## src/rtl/fifo_transaccion_pkg.sv

```systemverilog
// ============================================================================
// Module   : fifo_transaccion_pkg
// Purpose  : Shared sizing constants for the per-port transaction FIFOs and
//            the arbiter that sits between them.
// Contents : DEF_FIFO_WORD_SIZE - transaction word width in bits
//            DEF_ADDR_WIDTH     - pointer width
//            DEF_DEPTH          - entries per FIFO (2**DEF_ADDR_WIDTH)
// Revision : 1.0 - initial release
// ============================================================================
`default_nettype none

package fifo_transaccion_pkg;

  localparam int DEF_FIFO_WORD_SIZE = 10;
  localparam int DEF_ADDR_WIDTH     = 3;
  localparam int DEF_DEPTH          = 2 ** DEF_ADDR_WIDTH;

endpackage : fifo_transaccion_pkg

`default_nettype wire

```

## src/rtl/fifo_transaccion_memoria.sv

```systemverilog
// ============================================================================
// Module   : memoria_fifo
// Purpose  : Dual-port register file backing the transaction FIFO.
//            Synchronous write port, asynchronous (zero-latency) read port so
//            the FIFO can present its head word first-word-fall-through.
// Ports    : clk     - write clock
//            wr_en   - write strobe, wr_data stored at wr_addr on rising edge
//            wr_addr - write address
//            wr_data - write data
//            rd_addr - read address
//            rd_data - combinational read data
// Revision : 1.0 - initial release
// ============================================================================
`default_nettype none

module memoria_fifo
  import fifo_transaccion_pkg::*;
#(
  parameter int FIFO_WORD_SIZE = DEF_FIFO_WORD_SIZE,
  parameter int ADDR_WIDTH     = DEF_ADDR_WIDTH
) (
  input  logic                      clk,
  input  logic                      wr_en,
  input  logic [ADDR_WIDTH-1:0]     wr_addr,
  input  logic [FIFO_WORD_SIZE-1:0] wr_data,
  input  logic [ADDR_WIDTH-1:0]     rd_addr,
  output logic [FIFO_WORD_SIZE-1:0] rd_data
);

  localparam int DEPTH = 2 ** ADDR_WIDTH;

  // Storage is intentionally not reset: stale words are hidden by the
  // occupancy count in the parent.
  logic [FIFO_WORD_SIZE-1:0] r_mem [DEPTH];

  always_ff @(posedge clk) begin
    if (wr_en) begin
      r_mem[wr_addr] <= wr_data;
    end
  end

  assign rd_data = r_mem[rd_addr];

endmodule : memoria_fifo

`default_nettype wire

```

## src/rtl/fifo_transaccion.sv

```systemverilog
// ============================================================================
// Module   : fifo_transaccion
// Purpose  : First-word-fall-through synchronous FIFO buffering transaction
//            words on one arbiter port. Tracks occupancy, decodes status
//            flags combinationally from the count register and keeps a
//            sticky overflow/underflow error flag.
// Ports    : clk                 - clock, rising edge
//            reset_L             - asynchronous active-low reset
//            push / data_in      - write request and word
//            pop                 - retire the head word
//            umbral_almost_full  - almost_full when count >= this value
//            umbral_almost_empty - almost_empty when count <= this value
//            data_out            - head word (0 while empty)
//            empty, full         - count == 0, count == DEPTH
//            almost_full         - count >= umbral_almost_full
//            almost_empty        - count <= umbral_almost_empty
//            fifo_count          - occupancy 0..DEPTH
//            error               - sticky overflow/underflow flag
// Revision : 1.0 - initial release
// ============================================================================
`default_nettype none

module fifo_transaccion
  import fifo_transaccion_pkg::*;
#(
  parameter int FIFO_WORD_SIZE = DEF_FIFO_WORD_SIZE,
  parameter int ADDR_WIDTH     = DEF_ADDR_WIDTH
) (
  input  logic                      clk,
  input  logic                      reset_L,
  input  logic                      push,
  input  logic [FIFO_WORD_SIZE-1:0] data_in,
  input  logic                      pop,
  input  logic [ADDR_WIDTH:0]       umbral_almost_full,
  input  logic [ADDR_WIDTH:0]       umbral_almost_empty,
  output logic [FIFO_WORD_SIZE-1:0] data_out,
  output logic                      empty,
  output logic                      full,
  output logic                      almost_full,
  output logic                      almost_empty,
  output logic [ADDR_WIDTH:0]       fifo_count,
  output logic                      error
);

  localparam int                    DEPTH      = 2 ** ADDR_WIDTH;
  localparam logic [ADDR_WIDTH:0]   c_depth    = (ADDR_WIDTH + 1)'(DEPTH);
  localparam logic [ADDR_WIDTH:0]   c_cnt_zero = '0;
  localparam logic [ADDR_WIDTH:0]   c_cnt_one  = (ADDR_WIDTH + 1)'(1);
  localparam logic [ADDR_WIDTH-1:0] c_ptr_one  = ADDR_WIDTH'(1);

  logic [ADDR_WIDTH-1:0]     r_wr_ptr;
  logic [ADDR_WIDTH-1:0]     r_rd_ptr;
  logic [ADDR_WIDTH:0]       r_count;
  logic                      r_error;

  logic                      w_rd_ok;
  logic                      w_wr_ok;
  logic                      w_bad_req;
  logic [FIFO_WORD_SIZE-1:0] w_rd_data;

  // A pop is only honoured with data present. A push is honoured with room
  // available, or when full but an accepted pop frees the slot on the same
  // edge (the write lands in the slot being vacated, since wr_ptr == rd_ptr).
  assign w_rd_ok   = pop && (r_count != c_cnt_zero);
  assign w_wr_ok   = push && ((r_count < c_depth) || w_rd_ok);
  assign w_bad_req = (push && !w_wr_ok) || (pop && !w_rd_ok);

  memoria_fifo #(
    .FIFO_WORD_SIZE (FIFO_WORD_SIZE),
    .ADDR_WIDTH     (ADDR_WIDTH)
  ) u_memoria_fifo (
    .clk     (clk),
    .wr_en   (w_wr_ok),
    .wr_addr (r_wr_ptr),
    .wr_data (data_in),
    .rd_addr (r_rd_ptr),
    .rd_data (w_rd_data)
  );

  always_ff @(posedge clk or negedge reset_L) begin
    if (!reset_L) begin
      r_wr_ptr <= '0;
      r_rd_ptr <= '0;
      r_count  <= '0;
      r_error  <= 1'b0;
    end else begin
      if (w_wr_ok) begin
        r_wr_ptr <= r_wr_ptr + c_ptr_one;
      end
      if (w_rd_ok) begin
        r_rd_ptr <= r_rd_ptr + c_ptr_one;
      end
      if (w_wr_ok && !w_rd_ok) begin
        r_count <= r_count + c_cnt_one;
      end else if (w_rd_ok && !w_wr_ok) begin
        r_count <= r_count - c_cnt_one;
      end
      if (w_bad_req) begin
        r_error <= 1'b1;
      end
    end
  end

  // Memory is never cleared, so mask the head word while nothing is stored.
  assign data_out     = (r_count != c_cnt_zero) ? w_rd_data : '0;
  assign empty        = (r_count == c_cnt_zero);
  assign full         = (r_count == c_depth);
  assign almost_full  = (r_count >= umbral_almost_full);
  assign almost_empty = (r_count <= umbral_almost_empty);
  assign fifo_count   = r_count;
  assign error        = r_error;

endmodule : fifo_transaccion

`default_nettype wire

```

## config.mk

```make
export PLATFORM = asap7
export DESIGN_NAME = fifo_transaccion
export DESIGN_NICKNAME = d
export VERILOG_FILES = /design/src/rtl/fifo_transaccion_pkg.sv /design/src/rtl/fifo_transaccion_memoria.sv /design/src/rtl/fifo_transaccion.sv
export SDC_FILE = /design/constraint.sdc
export NUM_CORES = 1
export LEC_CHECK = 0
export ABC_AREA = 1
export BUFFER_PORTS_ARGS = -buffer_cell BUFx2_ASAP7_75t_R
export CAP_MARGIN = 25
export CORE_MARGIN = 1
export CORE_UTILIZATION = 35
export CORNER = BC
export CTS_BUF_LIST = BUFx16f_ASAP7_75t_R
export DETAILED_ROUTE_END_ITERATION = 6
export SLEW_MARGIN = 5
export SYNTH_ARGS = -nofsm -noshare
export SYNTH_HDL_FRONTEND = slang
export SYNTH_SLANG_ARGS = --single-unit
```

## constraint.sdc

```tcl
# times in ps, capacitances in fF
create_clock -name clk -period 270 [get_ports clk]
set_clock_uncertainty 10 [all_clocks]
set_input_delay 27 -clock clk [delete_from_list [all_inputs] [get_ports clk]]
set_output_delay 27 -clock clk [all_outputs]
set_load 2 [all_outputs]
```

==> flow_metrics.env, run 1 <==
export IMPL_status="finished clean"
export IMPL_clk_latency_ps=38
export IMPL_fillCellCount=934
export IMPL_required_ps=233
export IMPL_start_util_pct=35.7
export IMPL_multi_input_area_um2=31.7
export IMPL_grt_pass1_wl_um=2060
export IMPL_cp_top_family="buffers and inverters"
export IMPL_core_area_um2=184
export IMPL_drt_vias_per_instance=6.38
export IMPL_hold_viol=0
export IMPL_dr_pass1_iters=4
export IMPL_critPathBufInv=2
export IMPL_routedWlPerCell_um=1.85
export IMPL_yosysTopAreaCellShare_pct=35.6
export IMPL_track_usage_pct=6.65
export IMPL_vdd_drop_max_v=0.00823
export IMPL_wl_um=1300
export IMPL_ant_nets=0
export IMPL_syn_avg_cell_area_um2=0.122
export IMPL_yosysMostFrequentCell="INVx1"
export IMPL_netlist_area_um2=65.6
export IMPL_synth_async_reset_ratio_pct=12.1
export IMPL_numCtsBuffers=9
export IMPL_startpoint_type="flop"
export IMPL_grt_pass1_vias=4271
export IMPL_dieArea_um2=246
export IMPL_finalCritPeriodShare_pct=95.5
export IMPL_clock_fmax_mhz=3880
export IMPL_die_y_um=15.7
export IMPL_relSlewSlack_pct=56.2
export IMPL_first_iter_violations=107
export IMPL_cts_htree_levels=3
export IMPL_p_per_area_mw_per_mm2=40700
export IMPL_cts_buffer_depth=2
export IMPL_setup_tns_ps=0
export IMPL_synth_top_area_cell="DFFHQNx1"
export IMPL_fp_dieW_um=15.7
export IMPL_drive_gt1_share_pct=25.1
export IMPL_slowest_delay_ps=58
export IMPL_syn_inst=536
export IMPL_ys_seq_area_share_pct=41.9
export IMPL_crit_type="flop to output port"
export IMPL_crit_slowest_cell="DFFASRHQNx1"
export IMPL_slew_viol_final=0
export IMPL_end_kind="output port"
export IMPL_place_gp_congestion=0.544
export IMPL_netlist_cell_type_count=29
export IMPL_power_leakage_nw=42.6
export IMPL_nNetsFinal=622
export IMPL_dp_hpwl_um=915
export IMPL_place_inst=671
export IMPL_cp_max_fo=15
export IMPL_rsz0062_at_grt="false"
export IMPL_grt_overflow_total=0
export IMPL_worstPathArrival_ps=221
export IMPL_seq_area_um2=27.5
export IMPL_antenna_cells=0
export IMPL_clk_pin_slew_worst_paths_ps=10
export IMPL_max_cap_violations=0
export IMPL_hold_class="input port to async pin"
export IMPL_worstMarginPinSlew_ps=140
export IMPL_crit_chain="INVx1 > AO221x1 > OAI21x1 > NOR2x1 > BUFx2"
export IMPL_synth_commonest_cells="85 x INVx1, 83 x AO21x1, 80 x DFFHQNx1, 77 x NOR2x1, 57 x NAND2x1"
export IMPL_reg2reg_slack_ps=44
export IMPL_areaGrowthSynthToFinish_pct=15.8
export IMPL_io_pins=41
export IMPL_cts_root_buf="BUFx16f"
export IMPL_num_rows=50
export IMPL_synth_flop_cell="DFFHQNx1"
export IMPL_cts_tree="built"
export IMPL_setup_violations_final=0
export IMPL_stdcell_count=705
export IMPL_yosys_top_cells_area="DFFHQNx1 36%, AO21x1 11%, NOR2x1 10%"
export IMPL_vias=4499
export IMPL_drc=0
export IMPL_finalCriticalPeriod_ps=258
export IMPL_yosys_warnings=1
export IMPL_cts_sinks=91
export IMPL_grt_max_degree=22
export IMPL_synth_seq_cells=91
export IMPL_port_buffers=40
routing by layer:
layer  track usage, %  wire length (um)  vias up
M3               12.8               598      206
M6                  0                 0        0
M1                  -                 -     1825
M5               1.75                31        0
M2               15.5               570     2440
M4               2.26               102       28
M7                  0                 0        -
worst min-delay path, delay by kind of cell:
family	cells	cell delay (ps)
buf+inv	3	45
state kept, by name, indices dropped and copies added, names as in the netlist:
name	count
error	1
fifo_count	4
r_rd_ptr	3
r_wr_ptr	3
u_memoria_fifo.r_mem	80
timing repair:
item / in CTS / in global routing
resized for setup: 0 / 1
endpoints found under the setup margin: 0 / 10
setup buffers: 0 / 6
endpoints found under the hold margin: 31 / 0
hold buffers: 12 / 0
layout make-up:
type	count	area share (%)
Sequential cell	91	36.2
Clock inverter	6	0.595
Tie cell	11	0.634
Tap cell	100	3.84
Inverter	88	5.17
Timing Repair Buffer	72	7.53
Clock buffer	10	4.23
Multi-Input combinational cell	327	41.8
final timing paths:
| path | startpoint | to | cells past startpoint |
|---|---|---|---|
| setup / recovery | r_rd_ptr[2] | data_out[5] | 5 |
| hold / removal | reset_L | fifo_count[0] | 3 |
| setup reg to reg | fifo_count[1] | fifo_count[1] | 7 |
| hold reg to reg | u_memoria_fifo.r_mem[2][5] | u_memoria_fifo.r_mem[2][5] | 2 |
| max in group asynchronous | reset_L | r_wr_ptr[2] | 3 |
| min in group clk | pop | error | 3 |
layout by cell type, fill, tap and decap left out, types with 3 or more instances in the layout:
cell type,synthesis,final
AND4x1,11,11
TIEHIx1,1,11
AND2x2,6,6
DFFHQNx1,80,80
INVx1,85,84
NOR2x1,77,77
INVx2,2,4
DFFASRHQNx1,11,11
BUFx6f,2,3
NAND2x1,57,57
BUFx16f,0,10
AO221x1,10,10
OAI21x1,16,16
AO21x1,83,83
XOR2x2,5,5
BUFx3,9,17
AOI21x1,5,5
BUFx2,18,52
INVx3,1,5
OA21x2,42,42
metrics by stage:
stage                     total power [W]  hold slack [ps]  utilization [%]  setup WS [ps]  area (um2)
after floorplan                   0.00228           0.0965                -           67.0        66.0
after global placement            0.00251             21.6             38.6           45.3        70.8
after detailed placement          0.00252             21.7             38.6           44.7        70.8
after CTS                         0.00308             1.02             41.0           2.07        75.4
after global routing              0.00320             1.80             41.3          0.408        75.9
final                             0.00309             3.07             41.3           12.1        75.9
power by group:
| group | internal, W | switching (W) | leakage [nW] |
|---|---|---|---|
| clock network | 0.000347 | 0.000218 | 3.57 |
| logic | 0.000697 | 0.000755 | 25.4 |
| registers | 0.000947 | 0.000129 | 13.6 |
| total | 0.00199 | 0.00110 | 42.6 |
cell families after synthesis:
kind of cell,share of synthesized area (%)
AO/OA/AOI/OAI,24.8
flip-flops,41.9
AND/OR/NAND/NOR,21.7
other,0.0667
XOR/XNOR,1.49
buffers and inverters,9.61
adder cells (fa/ha/maj),0.400
Note: power is estimated with default switching activity, not from simulation.
==> run 2, diff against run 1 <==
- REMOVE_ABC_BUFFERS: default -> 1
==> run 2 against run 1 <==
Routed wire length is 0.92% higher. Sequential share of layout area is 0.34 points higher. Sequential power hardly changed. Combinational power is 3% lower. Critical path depth is 1 higher. Flip-flop and latch count stayed put. Largest cell class unchanged. Highest routed layer unchanged.
==> flow_metrics.env, run 2 (synthesis results as in run 1) <==
export IMPL_max_cap_violations=0
export IMPL_track_usage_pct=6.77
export IMPL_nNetsFinal=616
export IMPL_rsz0062_at_grt="false"
export IMPL_pre_cts_ws_ps=45.2
export IMPL_fin_ws_ps=9.92
export IMPL_p_seq_share_pct=35.4
export IMPL_crit_chain="NOR2x1 > BUFx3 > AO221x1 > OAI21x1 > NOR2x1 > BUFx2"
export IMPL_dr_pass1_iters=3
export IMPL_crit_slowest_cell="DFFASRHQNx1"
export IMPL_core_area_um2=184
export IMPL_finalCriticalPeriod_ps=260
export IMPL_dp_hpwl_um=876
export IMPL_drc=0
export IMPL_required_ps=233
export IMPL_clk_latency_ps=38
export IMPL_status="finished clean"
export IMPL_worstMarginPinSlew_ps=96.7
export IMPL_grt_pass1_vias=4326
export IMPL_fillCellCount=914
export IMPL_hold_viol=0
export IMPL_power_leakage_nw=42.0
export IMPL_slew_viol_final=0
export IMPL_place_gp_congestion=0.535
export IMPL_antenna_cells=0
export IMPL_grt_pass1_wl_um=2100
export IMPL_port_buffers=40
export IMPL_slowest_delay_ps=64
export IMPL_setup_violations_final=0
export IMPL_drt_vias_per_instance=6.54
export IMPL_num_rows=50
export IMPL_power_frac_comb_pct=46.0
export IMPL_cts_htree_levels=3
export IMPL_cts_setup_buffers=0
export IMPL_p_per_area_mw_per_mm2=40700
export IMPL_whs_ps=2.80
export IMPL_startpoint_type="flop"
export IMPL_switching_power_w=0.00110
export IMPL_p_int_w=0.00196
export IMPL_final_common_cell="INVx1"
export IMPL_hold_class="input port to async pin"
export IMPL_dieArea_um2=246
export IMPL_numCtsBuffers=9
export IMPL_wl_um=1310
export IMPL_routedWlPerCell_um=1.88
export IMPL_largest_register_ffs=80
export IMPL_ant_nets=0
export IMPL_top_register="u_memoria_fifo.r_mem"
export IMPL_grt_overflow_total=0
export IMPL_clkPwrFrac_pct=18.5
export IMPL_vias=4570
export IMPL_die_y_um=15.7
export IMPL_crit_path_frequent_cell="NOR2x1"
export IMPL_crit_type="flop to output port"
export IMPL_cp_max_fo=20
export IMPL_drive_gt1_share_pct=24.2
export IMPL_p_sw_share_pct=35.9
export IMPL_finalCritPeriodShare_pct=96.3
export IMPL_fp_dieW_um=15.7
export IMPL_grt_max_degree=22
export IMPL_areaGrowthSynthToFinish_pct=14.7
export IMPL_final_cell_mix="85 x INVx1, 83 x AO21x1, 80 x DFFHQNx1"
export IMPL_first_iter_violations=76
export IMPL_clock_fmax_mhz=3840
export IMPL_worstPathArrival_ps=223
export IMPL_cts_sinks=91
export IMPL_cts_buffer_depth=2
export IMPL_vdd_drop_max_v=0.00762
export IMPL_relSlewSlack_pct=69.8
export IMPL_io_pins=41
export IMPL_cts_tree="built"
export IMPL_clk_pin_slew_worst_paths_ps=9
export IMPL_cts_root_buf="BUFx16f"
export IMPL_start_util_pct=35.7
export IMPL_end_kind="output port"
run 2: layer usage:
metal | vias up | wire length, um | global-route usage [%]
M1 | 1811 | - | -
M2 | 2491 | 539 | 15.0
M3 | 237 | 627 | 13.6
M4 | 31 | 123 | 2.85
M5 | 0 | 24 | 1.42
M6 | 0 | 0 | 0
M7 | - | 0 | 0
run 2: power groups by stage:
| stage | sequential [W] | combinational (W) | clock [W] |
|---|---|---|---|
| floorplan | 0.00110 | 0.00113 | 0 |
| global placement | 0.00110 | 0.00139 | 0 |
| detailed placement | 0.00110 | 0.00140 | 0 |
| CTS | 0.00109 | 0.00141 | 0.000573 |
| global route | 0.00110 | 0.00148 | 0.000588 |
| finish | 0.00108 | 0.00141 | 0.000567 |
run 2: worst paths after layout:
kind                                             from                    endpoint  slack [ps]  cells after the start
setup / recovery                          r_rd_ptr[1]                 data_out[0]          10                      6
hold / removal                                reset_L               fifo_count[0]           3                      3
setup reg to reg                        fifo_count[1]               fifo_count[0]          43                      5
hold reg to reg            u_memoria_fifo.r_mem[2][2]  u_memoria_fifo.r_mem[2][2]          35                      2
max in group asynchronous                     reset_L                 r_rd_ptr[1]         234                      3
min in group clk                                  pop                       error           7                      3
run 2: layout make-up:
type,count,area (um2),share of cell area [%]
tie cells,11,0.481,0.640
inverters,88,3.92,5.21
well taps,100,2.92,3.88
multi-input cells,327,31.7,42.2
repair buffers,66,5.02,6.67
flip-flops and latches,91,27.5,36.6
clock buffers,10,3.21,4.26
clock inverters,6,0.452,0.601
run 2: worst max-delay path, delay by kind of cell (launching register included):
family	cells	cell delay, ps
AO/OA/AOI/OAI	2	42
buffers and inverters	2	49
flip-flops	1	64
AND/OR/NAND/NOR	2	26
run 2: what timing repair did:
item / in CTS / in global routing
endpoints found under the hold margin: 31 / 0
resized for setup: 0 / 1
setup endpoints to repair: 0 / 10
hold buffers: 12 / 0
run 2: through the flow:
| step | setup TNS (ps) | cells | area (um2) | total power [W] | utilization, % |
|---|---|---|---|---|---|
| after floorplan | -504 | 517 | 63.6 | 0.00223 | - |
| after global placement | 0 | 671 | 70.7 | 0.00249 | 38.5 |
| after detailed placement | 0 | 671 | 70.7 | 0.00250 | 38.5 |
| after CTS | 0 | 699 | 75.2 | 0.00307 | 40.9 |
| after global routing | 0 | 699 | 75.2 | 0.00316 | 40.9 |
| final | 0 | 699 | 75.2 | 0.00306 | 40.9 |
==> run 3, diff against run 2 <==
- CAP_MARGIN: 25 -> default
- RECOVER_POWER: default -> 25
==> run 3 against run 2 <==
Clock power hardly changed. Flip-flop and latch count unchanged. Design area about the same. Sequential power about the same. Critical path depth is the same. Die area did not move. Power hardly changed. Routed wire length up 0.15%. Register-to-register slack lost 2 ps. Critical path type unchanged. Largest power group unchanged. Highest routed layer unchanged.
==> flow_metrics.env, run 3 (synthesis results as in run 1) <==
export IMPL_clk_pin_slew_worst_paths_ps=10
export IMPL_r2r_cells=6
export IMPL_startpoint_type="flop"
export IMPL_io_pins=41
export IMPL_numCtsBuffers=9
export IMPL_final_cell_mix="85 x INVx1, 83 x AO21x1, 80 x DFFHQNx1"
export IMPL_core_area_um2=184
export IMPL_die_y_um=15.7
export IMPL_drt_vias_per_instance=6.55
export IMPL_start_util_pct=35.7
export IMPL_first_iter_violations=77
export IMPL_cts_sinks=91
export IMPL_setup_violations_final=0
export IMPL_status="finished clean"
export IMPL_p_seq_share_pct=35.5
export IMPL_end_kind="output port"
export IMPL_dp_hpwl_um=876
export IMPL_clk_latency_ps=38
export IMPL_routedWlPerCell_um=1.88
export IMPL_port_buffers=40
export IMPL_r2r_start="fifo_count[3]"
export IMPL_switching_power_w=0.00110
export IMPL_relSlewSlack_pct=70.1
export IMPL_whs_ps=2.68
export IMPL_cts_htree_levels=3
export IMPL_pre_cts_ws_ps=45.2
export IMPL_p_per_area_mw_per_mm2=40700
export IMPL_nNetsFinal=616
export IMPL_wl_m2_um=535
export IMPL_drive_gt1_share_pct=24.2
export IMPL_num_rows=50
export IMPL_final_common_cell="INVx1"
export IMPL_place_inst=671
export IMPL_cp_max_fo=20
export IMPL_crit_type="flop to output port"
export IMPL_max_cap_violations=0
export IMPL_grt_max_degree=22
export IMPL_fin_ws_ps=9.97
export IMPL_hold_class="input port to async pin"
export IMPL_dr_wl_m3_um=629
export IMPL_grt_overflow_total=0
export IMPL_rsz0062_at_grt="false"
export IMPL_required_ps=233
export IMPL_finalCritPeriodShare_pct=96.3
export IMPL_dieArea_um2=246
export IMPL_clock_fmax_mhz=3850
export IMPL_p_sw_share_pct=35.8
export IMPL_place_gp_congestion=0.535
export IMPL_drc=0
export IMPL_largest_register_ffs=80
export IMPL_cts_buffer_depth=2
export IMPL_reg2reg_slack_ps=41
export IMPL_worstMarginPinSlew_ps=95.7
export IMPL_worstReg2RegEnd="u_memoria_fifo.r_mem[1][4]"
export IMPL_p_int_w=0.00196
export IMPL_antenna_cells=0
export IMPL_total_power_w=0.00306
export IMPL_grt_pass1_vias=4326
export IMPL_ant_nets=0
export IMPL_dr_pass1_iters=3
export IMPL_cts_tree="built"
export IMPL_slew_viol_final=0
export IMPL_power_leakage_nw=41.8
export IMPL_stdcell_count=699
export IMPL_vdd_drop_max_v=0.00760
export IMPL_top_register="u_memoria_fifo.r_mem"
export IMPL_finalCriticalPeriod_ps=260
export IMPL_m4_length_um=126
export IMPL_worstPathArrival_ps=223
export IMPL_clkPwrFrac_pct=18.6
export IMPL_track_usage_pct=6.77
export IMPL_setup_tns_ps=0
export IMPL_vias=4581
export IMPL_hold_viol=0
export IMPL_grt_pass1_wl_um=2100
export IMPL_power_frac_comb_pct=46.0
export IMPL_wl_um=1320
export IMPL_areaGrowthSynthToFinish_pct=14.6
export IMPL_cts_root_buf="BUFx16f"
export IMPL_fp_dieW_um=15.7
[run 3: final cells by class]
class | instances | area [um2]
fillers | 915 | 109
multi-input cells | 327 | 31.7
flip-flops and latches | 91 | 27.5
repair buffers | 66 | 5.00
inverters | 88 | 3.92
clock buffers | 10 | 3.21
well taps | 100 | 2.92
tie cells | 11 | 0.481
clock inverters | 6 | 0.452
[run 3: metrics by stage]
step                cell area (um2)  utilization [%]
global placement               70.7             38.5
detailed placement             70.7             38.5
floorplan                      63.6                -
finish                         75.1             40.9
global route                   75.1             40.9
CTS                            75.2             40.9
[run 3: layer usage]
layer | part of all wire [%] | vias to the layer above | GRT usage [%]
M4 | 9.6 | 31 | 2.85
M3 | 48 | 251 | 13.6
M6 | 0 | 0 | 0
M5 | 1.8 | 0 | 1.42
M1 | - | 1811 | -
M2 | 41 | 2488 | 15.0
M7 | 0 | - | 0
[run 3: worst max-delay path by stage]
stage | startpoint | end | slack [ps] | cells past startpoint
global route | r_rd_ptr[1] | data_out[4] | 0.5 | 6
finish | r_rd_ptr[1] | data_out[0] | 10 | 6
CTS | r_rd_ptr[1] | data_out[0] | 5 | 6
global placement | fifo_count[1] | fifo_count[0] | 46 | 5
detailed placement | fifo_count[3] | u_memoria_fifo.r_mem[0][4] | 45 | 6
floorplan | r_rd_ptr[0] | data_out[0] | -50 | 5
[run 3: power groups by stage]
stage / Combinational (W) / Clock (W) / Sequential [W]
after floorplan: 0.00113 / 0 / 0.00110
after global routing: 0.00148 / 0.000588 / 0.00110
after global placement: 0.00139 / 0 / 0.00110
after CTS: 0.00141 / 0.000573 / 0.00109
final: 0.00141 / 0.000567 / 0.00108
after detailed placement: 0.00140 / 0 / 0.00110
[run 3: worst max-delay path, stage by stage, from the launching register on]
cell	delay, ps
DFFASRHQNx1	64
NOR2x1	16
BUFx3	32
AO221x1	31
OAI21x1	11
NOR2x1	10
BUFx2	16
[run 3: what timing repair did]
action / in CTS / in global routing
setup buffers: 0 / 0
resized for setup: 0 / 1
hold endpoints to repair: 31 / 0
hold buffers: 12 / 0
setup endpoints to repair: 0 / 10
